==> config.mk <==
export PLATFORM = ihp-sg13g2
export DESIGN_NAME = machine_timer_flat
export DESIGN_NICKNAME = d
export VERILOG_FILES = /design/src/rtl/machine_timer_pkg.sv /design/src/rtl/machine_timer_if.sv /design/src/rtl/machine_timer_prescaler.sv /design/src/rtl/machine_timer.sv /design/src/flat_wrapper.sv
export SDC_FILE = /design/constraint.sdc
export NUM_CORES = 1
export LEC_CHECK = 0
export CAP_MARGIN = 20
export CORE_ASPECT_RATIO = 0.7
export CORE_MARGIN = 24
export CORE_UTILIZATION = 45
export DETAILED_ROUTE_END_ITERATION = 10
export DONT_BUFFER_PORTS = 1
export GPL_TIMING_DRIVEN = 0
export SYNTH_ARGS = -nofsm -noshare
export SYNTH_HDL_FRONTEND = slang
export SYNTH_SLANG_ARGS = --single-unit
==> constraint.sdc <==
create_clock -name clk24 -period 3.04 [get_ports clk24]
set_clock_uncertainty 0.05 [all_clocks]
set_input_delay 0.608 -clock clk24 [delete_from_list [all_inputs] [get_ports clk24]]
set_output_delay 0.608 -clock clk24 [all_outputs]
set_load 0.05 [all_outputs]
==> src/rtl/machine_timer_pkg.sv <==
// Shared constants and helpers for the memory-mapped RISC-V machine timer.
// Holds register offsets, CTRL bit positions, mtimecmp reset value and a byte-lane merge helper.
package machine_timer_pkg;

  localparam logic [31:0] OFFSET_MTIME          = 32'h0000_0000;
  localparam logic [31:0] OFFSET_MTIMEH         = 32'h0000_0004;
  localparam logic [31:0] OFFSET_CTRL           = 32'h0000_0008;
  localparam logic [31:0] OFFSET_STATUS         = 32'h0000_000C;
  localparam logic [31:0] OFFSET_MTIMECMP_BASE  = 32'h0000_0010;
  localparam logic [31:0] CMP_STRIDE            = 32'h0000_0008;

  localparam int CTRL_ENABLE_BIT  = 0;
  localparam int CTRL_DIVISOR_LSB = 8;

  localparam logic [63:0] MTIMECMP_RESET = 64'hFFFF_FFFF_FFFF_FFFF;

  function automatic logic [31:0] merge_lanes(input logic [31:0] old_word,
                                              input logic [31:0] new_word,
                                              input logic [3:0]  lanes);
    logic [31:0] merged;
    for (int k = 0; k < 4; k++) begin
      merged[8*k +: 8] = lanes[k] ? new_word[8*k +: 8] : old_word[8*k +: 8];
    end
    return merged;
  endfunction

endpackage

==> src/rtl/machine_timer_if.sv <==
// Data-memory port bundle between the core (master) and the machine timer (slave).
interface machine_timer_if;
  logic [31:0] memory_address;
  logic [31:0] memory_write_value;
  logic [3:0]  memory_write_sections;
  logic [31:0] read_value;
  logic        read_hit;

  modport master (
    output memory_address, memory_write_value, memory_write_sections,
    input  read_value, read_hit
  );

  modport slave (
    input  memory_address, memory_write_value, memory_write_sections,
    output read_value, read_hit
  );
endinterface

==> src/rtl/machine_timer_prescaler.sv <==
// Divide-by-(divisor+1) tick generator feeding mtime; clear restarts the count from zero.
module timer_prescaler #(
  parameter int WIDTH = 8
) (
  input  logic             clk_i,
  input  logic             rst_n_i,
  input  logic             enable_i,
  input  logic             clear_i,
  input  logic [WIDTH-1:0] divisor_i,
  output logic             tick_o
);

  logic [WIDTH-1:0] count_q;
  logic [WIDTH-1:0] count_d;

  assign tick_o = enable_i && (count_q == divisor_i);

  // next count: clear wins, wrap on tick, hold while disabled
  always_comb begin
    count_d = count_q;
    if (clear_i) begin
      count_d = '0;
    end else if (tick_o) begin
      count_d = '0;
    end else if (enable_i) begin
      count_d = count_q + WIDTH'(1);
    end else begin
      count_d = count_q;
    end
  end

  // count register
  always_ff @(posedge clk_i or negedge rst_n_i) begin
    if (!rst_n_i) begin
      count_q <= '0;
    end else begin
      count_q <= count_d;
    end
  end

endmodule

==> src/rtl/machine_timer.sv <==
// Memory-mapped 64-bit mtime with prescaler and NUM_COMPARATORS mtimecmp channels.
// Optional MACHINE_TIMER_SNAPSHOT_EN latches mtime[63:32] on MTIME-low reads for atomic 64-bit reads.
module machine_timer
  import machine_timer_pkg::*;
#(
  parameter logic [31:0] BASE_ADDRESS    = 32'h8000_0000,
  parameter int          NUM_COMPARATORS = 1,
  parameter int          PRESCALER_WIDTH = 8
) (
  input  logic                       clk24,
  input  logic                       reset_n,
  machine_timer_if.slave             bus,
  output logic [NUM_COMPARATORS-1:0] timer_interrupt
);

  localparam int NUM_WORDS = 4 + 2 * NUM_COMPARATORS;

  logic [63:0]                mtime_q, mtime_d;
  logic                       enable_q, enable_d;
  logic [PRESCALER_WIDTH-1:0] divisor_q, divisor_d;
  logic [63:0]                cmp_q [NUM_COMPARATORS];
  logic [63:0]                cmp_d [NUM_COMPARATORS];
  logic [NUM_COMPARATORS-1:0] irq_q, irq_d;
  logic [31:0]                read_value_q;
  logic                       read_hit_q;

  logic [31:0] offs_s, word_off_s, ctrl_cur_s, rdata_s, cmp_rd_s, mtimeh_rd_s;
  logic        hit_s, wr_s, tick_s, presc_clear_s;
  logic        sel_mtime_s, sel_mtimeh_s, sel_ctrl_s, sel_status_s;
  logic [NUM_COMPARATORS-1:0] sel_cmp_lo_s, sel_cmp_hi_s;

  assign offs_s       = bus.memory_address - BASE_ADDRESS;
  assign word_off_s   = offs_s & 32'hFFFF_FFFC;
  assign hit_s        = (bus.memory_address >= BASE_ADDRESS) && (word_off_s < 32'(4 * NUM_WORDS));
  assign wr_s         = hit_s && (bus.memory_write_sections != 4'b0000);
  assign sel_mtime_s  = hit_s && (word_off_s == OFFSET_MTIME);
  assign sel_mtimeh_s = hit_s && (word_off_s == OFFSET_MTIMEH);
  assign sel_ctrl_s   = hit_s && (word_off_s == OFFSET_CTRL);
  assign sel_status_s = hit_s && (word_off_s == OFFSET_STATUS);

  // per-channel decode and OR-combined compare-register read data
  always_comb begin
    sel_cmp_lo_s = '0;
    sel_cmp_hi_s = '0;
    cmp_rd_s     = 32'h0000_0000;
    for (int i = 0; i < NUM_COMPARATORS; i++) begin
      sel_cmp_lo_s[i] = hit_s && (word_off_s == OFFSET_MTIMECMP_BASE + CMP_STRIDE * 32'(i));
      sel_cmp_hi_s[i] = hit_s && (word_off_s == OFFSET_MTIMECMP_BASE + CMP_STRIDE * 32'(i) + 32'h0000_0004);
      cmp_rd_s = cmp_rd_s | ({32{sel_cmp_lo_s[i]}} & cmp_q[i][31:0])
                          | ({32{sel_cmp_hi_s[i]}} & cmp_q[i][63:32]);
    end
  end

  // A CTRL or MTIME write restarts the prescale count
  assign presc_clear_s = wr_s && (sel_ctrl_s || sel_mtime_s || sel_mtimeh_s);

  timer_prescaler #(.WIDTH(PRESCALER_WIDTH)) u_prescaler (
    .clk_i     (clk24),
    .rst_n_i   (reset_n),
    .enable_i  (enable_q),
    .clear_i   (presc_clear_s),
    .divisor_i (divisor_q),
    .tick_o    (tick_s)
  );

  // mtime next value: a write suppresses the increment and never carries across words
  always_comb begin
    mtime_d = mtime_q;
    if (wr_s && sel_mtime_s) begin
      mtime_d[31:0] = merge_lanes(mtime_q[31:0], bus.memory_write_value, bus.memory_write_sections);
    end else if (wr_s && sel_mtimeh_s) begin
      mtime_d[63:32] = merge_lanes(mtime_q[63:32], bus.memory_write_value, bus.memory_write_sections);
    end else if (tick_s) begin
      mtime_d = mtime_q + 64'd1;
    end else begin
      mtime_d = mtime_q;
    end
  end

  // CTRL view and byte-lane update of its enable/divisor fields
  always_comb begin
    ctrl_cur_s = 32'h0000_0000;
    ctrl_cur_s[CTRL_ENABLE_BIT] = enable_q;
    ctrl_cur_s[CTRL_DIVISOR_LSB +: PRESCALER_WIDTH] = divisor_q;
    enable_d  = enable_q;
    divisor_d = divisor_q;
    if (wr_s && sel_ctrl_s) begin
      enable_d = bus.memory_write_sections[CTRL_ENABLE_BIT / 8] ?
                 bus.memory_write_value[CTRL_ENABLE_BIT] : enable_q;
      for (int b = 0; b < PRESCALER_WIDTH; b++) begin
        divisor_d[b] = bus.memory_write_sections[(CTRL_DIVISOR_LSB + b) / 8] ?
                       bus.memory_write_value[CTRL_DIVISOR_LSB + b] : divisor_q[b];
      end
    end else begin
      enable_d  = enable_q;
      divisor_d = divisor_q;
    end
  end

  // compare registers and interrupt levels from the current register values
  always_comb begin
    for (int i = 0; i < NUM_COMPARATORS; i++) begin
      cmp_d[i] = cmp_q[i];
      irq_d[i] = (mtime_q >= cmp_q[i]);
      if (wr_s && sel_cmp_lo_s[i]) begin
        cmp_d[i][31:0] = merge_lanes(cmp_q[i][31:0], bus.memory_write_value, bus.memory_write_sections);
      end else if (wr_s && sel_cmp_hi_s[i]) begin
        cmp_d[i][63:32] = merge_lanes(cmp_q[i][63:32], bus.memory_write_value, bus.memory_write_sections);
      end else begin
        cmp_d[i] = cmp_q[i];
      end
    end
  end

`ifdef MACHINE_TIMER_SNAPSHOT_EN
  logic [31:0] snap_q;

  // latch the high word whenever the low word is read
  always_ff @(posedge clk24 or negedge reset_n) begin
    if (!reset_n) begin
      snap_q <= 32'h0000_0000;
    end else if (sel_mtime_s && (bus.memory_write_sections == 4'b0000)) begin
      snap_q <= mtime_q[63:32];
    end else begin
      snap_q <= snap_q;
    end
  end

  assign mtimeh_rd_s = snap_q;
`else
  assign mtimeh_rd_s = mtime_q[63:32];
`endif

  // read mux for the registered read port
  always_comb begin
    rdata_s = 32'h0000_0000;
    if (sel_mtime_s) begin
      rdata_s = mtime_q[31:0];
    end else if (sel_mtimeh_s) begin
      rdata_s = mtimeh_rd_s;
    end else if (sel_ctrl_s) begin
      rdata_s = ctrl_cur_s;
    end else if (sel_status_s) begin
      rdata_s = 32'(irq_q);
    end else begin
      rdata_s = cmp_rd_s;
    end
  end

  // architectural state and registered outputs
  always_ff @(posedge clk24 or negedge reset_n) begin
    if (!reset_n) begin
      mtime_q      <= 64'd0;
      enable_q     <= 1'b1;
      divisor_q    <= '0;
      irq_q        <= '0;
      read_value_q <= 32'h0000_0000;
      read_hit_q   <= 1'b0;
      for (int i = 0; i < NUM_COMPARATORS; i++) begin
        cmp_q[i] <= MTIMECMP_RESET;
      end
    end else begin
      mtime_q      <= mtime_d;
      enable_q     <= enable_d;
      divisor_q    <= divisor_d;
      irq_q        <= irq_d;
      read_value_q <= rdata_s;
      read_hit_q   <= hit_s;
      for (int i = 0; i < NUM_COMPARATORS; i++) begin
        cmp_q[i] <= cmp_d[i];
      end
    end
  end

  assign bus.read_value  = read_value_q;
  assign bus.read_hit    = read_hit_q;
  assign timer_interrupt = irq_q;

endmodule

==> src/flat_wrapper.sv <==
// flat-port wrapper written by rule: the top's interface ports become plain ports
module machine_timer_flat import machine_timer_pkg::*;
#(
  parameter logic [31:0] BASE_ADDRESS    = 32'h8000_0000,
  parameter int          NUM_COMPARATORS = 1,
  parameter int          PRESCALER_WIDTH = 8
)
  (clk24, reset_n, timer_interrupt, bus_memory_address, bus_memory_write_value, bus_memory_write_sections, bus_read_value, bus_read_hit);
  machine_timer_if bus_i ();
  input  logic clk24;
  input  logic reset_n;
  output logic [NUM_COMPARATORS-1:0] timer_interrupt;
  input wire logic [$bits(bus_i.memory_address)-1:0] bus_memory_address;
  input wire logic [$bits(bus_i.memory_write_value)-1:0] bus_memory_write_value;
  input wire logic [$bits(bus_i.memory_write_sections)-1:0] bus_memory_write_sections;
  output wire logic [$bits(bus_i.read_value)-1:0] bus_read_value;
  output wire logic [$bits(bus_i.read_hit)-1:0] bus_read_hit;
  assign bus_i.memory_address = bus_memory_address;
  assign bus_i.memory_write_value = bus_memory_write_value;
  assign bus_i.memory_write_sections = bus_memory_write_sections;
  assign bus_read_value = bus_i.read_value;
  assign bus_read_hit = bus_i.read_hit;
  machine_timer #(.BASE_ADDRESS(BASE_ADDRESS), .NUM_COMPARATORS(NUM_COMPARATORS), .PRESCALER_WIDTH(PRESCALER_WIDTH)) u_core (.clk24(clk24), .reset_n(reset_n), .bus(bus_i), .timer_interrupt(timer_interrupt));
endmodule
==> impl_metrics.json, run 1 <==
{
  "hold_slack_ns": 0.252,
  "synth_ff_type": "dfrbpq_1",
  "p_int_mw": 4.73,
  "ys_seq_area_frac": 0.431,
  "antennaDiodeCount": 0,
  "root_buffer": "buf_8",
  "grt_max_degree": 180,
  "drtIter0Drc": 844,
  "grt_pass1_vias": 10700,
  "synth_area_per_cell_um2": 14.9,
  "final_layout_size_suffix_gt1_frac": 0.0781,
  "violations": "max-fanout violations",
  "cts_tree": "done",
  "switching_power_mw": 0.826,
  "synth-simple-area-share": 0.215,
  "maxSlewHeadroom": 0.784,
  "synth_nets": 1441,
  "grt_pass1_wl_mm": 80.4,
  "critPathLaunchType": "input port",
  "crit_fanout": 8,
  "pwr-share-clk": 0.427,
  "h-tree-depth": 5,
  "final_area_mm2": 0.0225,
  "ctsResizeCount": 0,
  "slew_viol_final": 0,
  "firstDrtPassIters": 5,
  "p_comb_frac": 0.008,
  "row_count": 46,
  "vias": 10700,
  "track_usage": 0.105,
  "max_cap_viol_count": 0,
  "syn_to_final_growth_pct": 10.5,
  "leakage_nw": 1480,
  "core_mm2": 0.0442,
  "die_area_mm2": 0.0683,
  "routed_wl_mm": 55.1,
  "hold_violations": 0,
  "synthXorXnorAreaFrac": 0.0328,
  "post-route-period-util": 0.883,
  "seqPwrFrac": 0.565,
  "finalCoreUtilization": 0.510,
  "ys_seq_elements": 179,
  "wl_per_cell_um": 36.5,
  "via_per_inst": 7.08,
  "clk_pin_slew_worst_paths_ns": 0.03,
  "crit_arrival_ns": 2.87,
  "synth.top_cell.area_share": 0.431,
  "tightest_slew_ns": 0.541,
  "synth_mux_area_frac": 0.0108,
  "clockBufferDepth": 3,
  "status": "complete, but fails checks",
  "hp-class": "flop to flop",
  "die_w_um": 302,
  "dp_hpwl_mm": 42.9,
  "synth_top_area_cell": "dfrbpq_1",
  "netlist-cell-type-count": 38,
  "synth_comb_area_leader": "simple AND/OR/NAND/NOR gates",
  "finalSetupTns_ns": 0,
  "drc": 0,
  "power.total_mw": 5.56,
  "initial_core_util": 0.461,
  "ioPinCount": 104,
  "synthCells": 1371,
  "clkSinkCount": 179,
  "io_buffers": 0,
  "grt_overflow": 0,
  "peakVddDrop_v": 0.00573,
  "fmax_mhz": 372,
  "end_kind": "flop",
  "die_y_um": 226,
  "clock_latency_ns": 0.38,
  "synth_compound_area_frac": 0.209,
  "cp_data_required_time_ns": 3.23,
  "switching_share": 0.149,
  "path_class": "input port to flop",
  "synthesis.area_mm2": 0.0204,
  "rsz0062_at_grt": "false",
  "antenna_found_initial": 0,
  "fin_crit_ns": 2.69,
  "cts_setup_buffers": 0,
  "drv_fanout": 1,
  "dpl_cell_area_mm2": 0.0209,
  "ant_nets": 0,
  "yosys-top-cells-area": "dfrbpq_1 43%, o21ai_1 8.4%, nand2_1 6.0%",
  "place_congestion": 0.492,
  "ys_warn_count": 1,
  "n_tap_cell": 0,
  "cts_hold_buf": 0,
  "layout.nets": 1569,
  "numCtsBuffers": 49,
  "power_density_mw_per_mm2": 247,
  "setup_viol": 0
}
==> cells in the final DEF (no fill, tap or decap), drive strengths merged <==
master    n
nand4    29
a21oi    90
xnor2    36
or4       5
mux4      1
dfrbpq  179
and3     14
nand3    32
buf     262
mux2     10
a221oi   26
nand3b   24
a21o     16
a22oi   103
inv     107
or3       1
nor2     69
or2      22
nand2b   26
and4     14
nor4     22
nor2b     5
and2     26
o21ai   189
xor2     10
nand2   167
nor3     25
==> state kept, by name, summed over array words and instances, names as in the netlist <==
signal,flops
u_core.divisor_q,8
u_core.mtime_q,64
u_core.u_prescaler.count_q,8
u_core.timer_interrupt,1
u_core.enable_q,1
u_core.bus.read_hit,1
u_core.bus.read_value,32
u_core.cmp_q,64
==> cell type report <==
cell class              count  area, um2
fillers                  2535      21700
clock inverters            13       70.8
repair buffers             77        559
inverters                  94        513
plain buffers             136       1570
multi-input cells         962       9520
flip-flops and latches    179       8770
clock buffers              49       1500
==> worst max-delay path: stages <==
cell      delay [ns]
or4_1           0.20
nor4_2          0.17
nand3_1         0.26
nor4_2          0.34
buf_2           0.17
buf_1           0.21
buf_2           0.17
buf_1           0.22
buf_2           0.16
buf_1           0.24
a221oi_1        0.14
==> worst paths after layout <==
path / end / cells past startpoint / from / slack, ns
min in group asynchronous: u_core.cmp_q[37]$_DFFE_PN1P_ / 0 / reset_n / 0.30
min: u_core.cmp_q[37]$_DFFE_PN1P_ / 2 / u_core.cmp_q[37]$_DFFE_PN1P_ / 0.25
min reg2reg: u_core.cmp_q[37]$_DFFE_PN1P_ / 2 / u_core.cmp_q[37]$_DFFE_PN1P_ / 0.25
max in group asynchronous: u_core.cmp_q[18]$_DFFE_PN1P_ / 0 / reset_n / 2.44
max reg2reg: u_core.mtime_q[32]$_DFFE_PN0P_ / 11 / u_core.mtime_q[0]$_DFFE_PN0P_ / 0.54
max: u_core.mtime_q[11]$_DFFE_PN0P_ / 11 / bus_memory_address[30] / 0.35
==> cell families (layout without fill, tap and decap cells) <==
kind of cell / after synthesis / in the layout
AO/OA/AOI/OAI: 424 / 424
buffers and inverters: 230 / 369
multiplexers: 11 / 11
flip-flops: 179 / 179
AND/OR/NAND/NOR: 481 / 481
XOR/XNOR: 46 / 46
==> layer usage <==
metal / share of wire / vias to the layer above / GRT usage / wire (um)
Metal1: - / 5203 / - / -
Metal2: 0.42 / 5043 / 0.210 / 23300
Metal3: 0.53 / 415 / 0.203 / 29000
Metal4: 0.043 / 24 / 0.00212 / 2380
Metal5: 0.0078 / - / 0.00238 / 430
==> stage by stage <==
stage	setup slack (ns)	cells
floorplan	0.926	1371
global placement	0.511	1371
detailed placement	0.0499	1448
CTS	0.444	1510
global route	0.306	1510
finish	0.355	1510
==> power groups by stage <==
stage	registers (mW)	clock network [mW]	logic, mW
finish	3.14	2.38	0.0452
global route	3.14	2.48	0.0481
CTS	3.14	2.38	0.0437
detailed placement	3.17	0	0.0436
global placement	3.17	0	0.0408
floorplan	3.17	0	0.0328
==> Yosys cell counts, types with 12 or more instances <==
library cell	n
nand4_1	29
a21o_1	16
nand2b_1	26
buf_8	26
a21oi_1	85
a22oi_1	103
xnor2_1	36
buf_2	15
dfrbpq_1	179
nor3_1	22
a221oi_1	26
and3_1	14
nor4_1	16
and4_1	12
nor2_1	68
or2_1	21
inv_1	93
nand2_1	167
and2_1	26
nand3b_1	24
o21ai_1	189
buf_1	86
nand3_1	32
No activity file was read; power rests on OpenSTA's default activity.
==> inputs of run 2 (changes only) <==
Settings changed: REMOVE_ABC_BUFFERS set to 1.
==> run 2 against run 1 <==
Net effect: the run still ends with max-fanout violations unresolved; utilization fell by 3.0 points; non-clock buffer count fell by 103; register-to-register slack got worse by 0.15 ns; hold slack got worse by 0.0092 ns; power fell by 0.33%; setup slack got worse by 0.16 ns; via count fell by 5.8%; critical path type unchanged; largest power group unchanged.
==> impl_metrics.json, run 2 (synthesis results as in run 1) <==
{
  "grt_pass1_wl_mm": 71.5,
  "fmax_mhz": 351,
  "hp-class": "flop to flop",
  "n_tap_cell": 0,
  "fin_crit_ns": 2.85,
  "critPathLaunchType": "input port",
  "leakage_nw": 1540,
  "place_congestion": 0.493,
  "post-route-period-util": 0.936,
  "crit_top_cell": "buf_1",
  "crit_fanout": 8,
  "syn_to_final_growth_pct": 4.00,
  "slew_viol_final": 0,
  "cp_data_required_time_ns": 3.23,
  "root_buffer": "buf_8",
  "layout_commonest_cell": "o21ai_1",
  "cts_hold_buf": 0,
  "hold_slack_ns": 0.243,
  "clockBufferDepth": 3,
  "cpMaxStageDelayCell": "nor4_2",
  "path_class": "input port to flop",
  "final_cell_mix": "189 x o21ai_1, 179 x dfrbpq_1, 167 x nand2_1, 109 x buf_1, 106 x inv_1",
  "min_path_cells": 2,
  "cts_setup_buffers": 0,
  "via_per_inst": 7.15,
  "core_mm2": 0.0442,
  "drc": 0,
  "path_cells": "or4_1 -> nor4_2 -> nand3_1 -> buf_4 -> nor4_2 -> buf_1 -> buf_1 -> a21oi_2 -> buf_1 -> buf_1 -> buf_1 -> nand2_1 -> nor2_1 -> a221oi_1",
  "track_usage": 0.0909,
  "grt_overflow": 0,
  "drv_fanout": 1,
  "maxSlewHeadroom": 0.772,
  "hold_violations": 0,
  "routed_wl_mm": 47.9,
  "layout.nets": 1466,
  "tightest_slew_ns": 0.572,
  "io_buffers": 0,
  "antenna_found_initial": 0,
  "antennaDiodeCount": 0,
  "ant_nets": 0,
  "ioPinCount": 104,
  "clock_latency_ns": 0.38,
  "place_ws_ns": -0.323,
  "ctsResizeCount": 0,
  "drtIter0Drc": 590,
  "status": "complete, but fails checks",
  "r2r_cells": 10,
  "cpPeakStageDelay_ns": 0.24,
  "firstDrtPassIters": 4,
  "fin_ws_ns": 0.193,
  "clkSinkCount": 179,
  "clk_pin_slew_worst_paths_ns": 0.03,
  "power_density_mw_per_mm2": 262,
  "power.total_mw": 5.54,
  "initial_core_util": 0.461,
  "crit_arrival_ns": 3.04,
  "dp_hpwl_mm": 35.9,
  "end_kind": "flop",
  "die_y_um": 226,
  "numCtsBuffers": 49,
  "die_area_mm2": 0.0683,
  "vias": 10100,
  "grt_max_degree": 180,
  "final_layout_size_suffix_gt1_frac": 0.0490,
  "grt_pass1_vias": 9916,
  "h-tree-depth": 5,
  "setup_viol": 0,
  "peakVddDrop_v": 0.00898,
  "die_w_um": 302,
  "row_count": 46,
  "max_cap_viol_count": 0,
  "violations": "max-fanout violations",
  "wl_per_cell_um": 34.0,
  "cts_tree": "done",
  "rsz0062_at_grt": "false"
}
==> run 2: cell types whose count changed in the layout (fill, tap and decap cells not counted), sizes merged <==
| cell | delta |
|---|---|
| buf | -103 |
==> run 2: critical path, delay by kind of cell <==
family | cells | cell delay (ns)
AND/OR/NAND/NOR | 6 | 1.11
buffers and inverters | 6 | 1.10
AO/OA/AOI/OAI | 2 | 0.22
==> run 2: path summary, 6_finish.rpt <==
| check | from | to | slack, ns |
|---|---|---|---|
| max reg2reg | u_core.u_prescaler.count_q[5]$_DFFE_PN0P_ | u_core.mtime_q[14]$_DFFE_PN0P_ | 0.39 |
| max in group asynchronous | reset_n | u_core.bus.read_value[2]$_DFF_PN0_ | 2.43 |
| min | u_core.cmp_q[30]$_DFFE_PN1P_ | u_core.cmp_q[30]$_DFFE_PN1P_ | 0.24 |
| max | bus_memory_address[30] | u_core.mtime_q[29]$_DFFE_PN0P_ | 0.19 |
| min reg2reg | u_core.cmp_q[30]$_DFFE_PN1P_ | u_core.cmp_q[30]$_DFFE_PN1P_ | 0.24 |
| min in group asynchronous | reset_n | u_core.cmp_q[50]$_DFFE_PN1P_ | 0.30 |
==> run 2: final cells by class <==
class | count | area [um2]
fill | 2558 | 23000
sequential | 179 | 8770
multi-input combinational | 962 | 9520
inverter | 94 | 513
clock buffer | 49 | 1500
timing repair buffer | 110 | 806
clock inverter | 13 | 70.8
==> run 2: per-layer routing <==
metal | share of wire | wire [um] | vias up | track usage
Metal5 | 0.00075 | 36 | - | 0
Metal4 | 0.045 | 2170 | 5 | 0.00106
Metal3 | 0.50 | 24000 | 347 | 0.169
Metal2 | 0.45 | 21700 | 4708 | 0.196
Metal1 | - | - | 5000 | -
==> run 2: report_power, final <==
part	switching (mW)	total, mW	internal, mW
logic	0.0113	0.0265	0.0150
registers	0.00180	3.14	3.14
clock network	0.798	2.38	1.58
==> run 2: per-stage QoR <==
| step | instances | setup TNS, ns | util | cell area (um2) |
|---|---|---|---|---|
| after floorplan | 1235 | -0.159 | - | 18800 |
| after CTS | 1403 | 0 | 0.479 | 21100 |
| after detailed placement | 1341 | -2.73 | 0.443 | 19600 |
| after global routing | 1407 | 0 | 0.480 | 21200 |
| after global placement | 1235 | -119.63 | 0.426 | 18800 |
| final | 1407 | 0 | 0.480 | 21200 |
==> inputs of run 3 (changes only) <==
Settings changed: CORE_UTILIZATION 45 to 69, PLACE_DENSITY set to 0.85.
==> run 3 against run 2 <==
Net effect: sequential share of layout area about the same; critical path type unchanged; cell count up 0.14%; via count up 5.3%; sequential power about the same; clock-buffer cell count unchanged; setup slack worse by 0.044 ns; non-clock buffer count up 2; critical path depth up 1; first-iteration DRC count up 79%; final area about the same; register-to-register slack better by 0.02 ns; the run still ends with max-fanout violations unresolved; largest power group unchanged; routed wire length down 4.2%.
==> impl_metrics.json, run 3 (synthesis results as in run 1) <==
{
  "die_area_mm2": 0.0486,
  "hold_violations": 0,
  "clockBufferDepth": 3,
  "crit_arrival_ns": 3.08,
  "leakage_nw": 593,
  "clkSinkCount": 179,
  "routed_wl_mm": 45.9,
  "drtIter0Drc": 1058,
  "io_buffers": 0,
  "numCtsBuffers": 49,
  "final_cell_mix": "189 x o21ai_1, 179 x dfrbpq_1, 167 x nand2_1, 109 x buf_1, 106 x inv_1",
  "root_buffer": "buf_8",
  "initial_core_util": 0.710,
  "rsz0062_at_grt": "false",
  "grt_pass1_wl_mm": 69.9,
  "core_mm2": 0.0287,
  "fmax_mhz": 346,
  "wl_metal3_mm": 21.3,
  "antennaDiodeCount": 0,
  "ant_nets": 0,
  "power_density_mw_per_mm2": 261,
  "min_path_cells": 2,
  "drv_fanout": 1,
  "fin_crit_ns": 2.89,
  "hp-class": "flop to flop",
  "dpl_cell_area_mm2": 0.0196,
  "r2r-start": "u_core.u_prescaler.count_q[5]$_DFFE_PN0P_",
  "path_cells": "or4_1 -> nor4_2 -> nand3_1 -> buf_2 -> nor4_2 -> buf_1 -> buf_2 -> buf_2 -> a21oi_2 -> buf_1 -> buf_1 -> buf_1 -> nand2_1 -> nor2_1 -> a221oi_1",
  "n_tap_cell": 0,
  "startpoint": "bus_memory_address[30]",
  "drc": 0,
  "path_class": "input port to flop",
  "clk_pin_slew_worst_paths_ns": 0.03,
  "max_cap_viol_count": 0,
  "antenna_found_initial": 0,
  "post-route-period-util": 0.951,
  "cts_tree": "done",
  "cp_data_required_time_ns": 3.23,
  "final_area_mm2": 0.0212,
  "layout.nets": 1468,
  "wl_per_cell_um": 32.6,
  "crit_fanout": 8,
  "setup_viol": 0,
  "clock_latency_ns": 0.38,
  "cpPeakStageDelay_ns": 0.23,
  "finalSetupTns_ns": 0,
  "grt_max_degree": 180,
  "syn_to_final_growth_pct": 4.06,
  "ioPinCount": 104,
  "final_layout_size_suffix_gt1_frac": 0.0504,
  "multiInputGateArea_mm2": 0.00952,
  "die_y_um": 192,
  "wl_metal2_mm": 20.2,
  "dp_hpwl_mm": 34.0,
  "peakVddDrop_v": 0.00639,
  "layout_commonest_cell": "o21ai_1",
  "fill_cells": 1277,
  "grt_overflow": 0,
  "wl_metal4_mm": 4.09,
  "r2r_slack_ns": 0.41,
  "tightest_slew_ns": 0.562,
  "cts_hold_buf": 0,
  "firstDrtPassIters": 5,
  "slew_viol_final": 0,
  "hp-start": "u_core.cmp_q[0]$_DFFE_PN1P_",
  "vias": 10600,
  "critPathLaunchType": "input port",
  "cpMaxStageDelayCell": "nor4_2",
  "place_congestion": 0.503,
  "hold_slack_ns": 0.248,
  "via_per_inst": 7.52,
  "die_w_um": 253,
  "r2r_cells": 10,
  "end_kind": "flop",
  "seqCellArea_mm2": 0.00877,
  "grt_pass1_vias": 9861,
  "h-tree-depth": 5,
  "maxSlewHeadroom": 0.776,
  "status": "complete, but fails checks",
  "crit_top_cell": "buf_1",
  "track_usage": 0.123,
  "violations": "max-fanout violations",
  "row_count": 37
}
==> run 3: timing repair <==
item | in CTS | in global routing
resized for setup | 0 | 2
setup buffers | 2 | 0
pin swaps | 1 | 0
setup endpoints to repair | 3 | 7
==> run 3: through the flow <==
step                utilization  cells  total power [mW]  setup WS [ns]
finish                    0.739   1409              5.52          0.149
floorplan                     -   1235              3.19        -0.0711
global placement          0.656   1235              3.19          -1.44
global route              0.739   1409              5.62         0.0253
detailed placement        0.684   1345              3.19         -0.430
CTS                       0.739   1409              5.51          0.112
==> run 3: layout make-up <==
class	count	area share
timing repair buffer	112	0.0386
multi-input combinational	962	0.449
clock buffer	49	0.0710
clock inverter	13	0.00334
inverter	94	0.0242
sequential	179	0.414
==> run 3: where the power goes <==
| group | switching [mW] | internal [mW] |
|---|---|---|
| sequential | 0.00187 | 3.14 |
| clock | 0.780 | 1.57 |
| combinational | 0.0119 | 0.0150 |
==> run 3: critical path, delay by kind of cell <==
family | cells | cell delay, ns
compound gates | 2 | 0.20
buf+inv | 7 | 1.24
simple gates | 6 | 1.02
==> run 3: path summary, 6_finish.rpt <==
kind                                                   to
hold / removal                u_core.cmp_q[0]$_DFFE_PN1P_
setup / recovery           u_core.mtime_q[29]$_DFFE_PN0P_
max in group asynchronous    u_core.cmp_q[34]$_DFFE_PN1P_
hold reg to reg               u_core.cmp_q[0]$_DFFE_PN1P_
min in group asynchronous    u_core.cmp_q[49]$_DFFE_PN1P_
setup reg to reg           u_core.mtime_q[14]$_DFFE_PN0P_
==> run 3: routing by layer <==
metal	GRT usage	share of wire	up-vias
Metal1	-	-	4995
Metal2	0.292	0.44	4899
Metal3	0.204	0.46	671
Metal4	0.00535	0.089	32
Metal5	0	0.0056	-
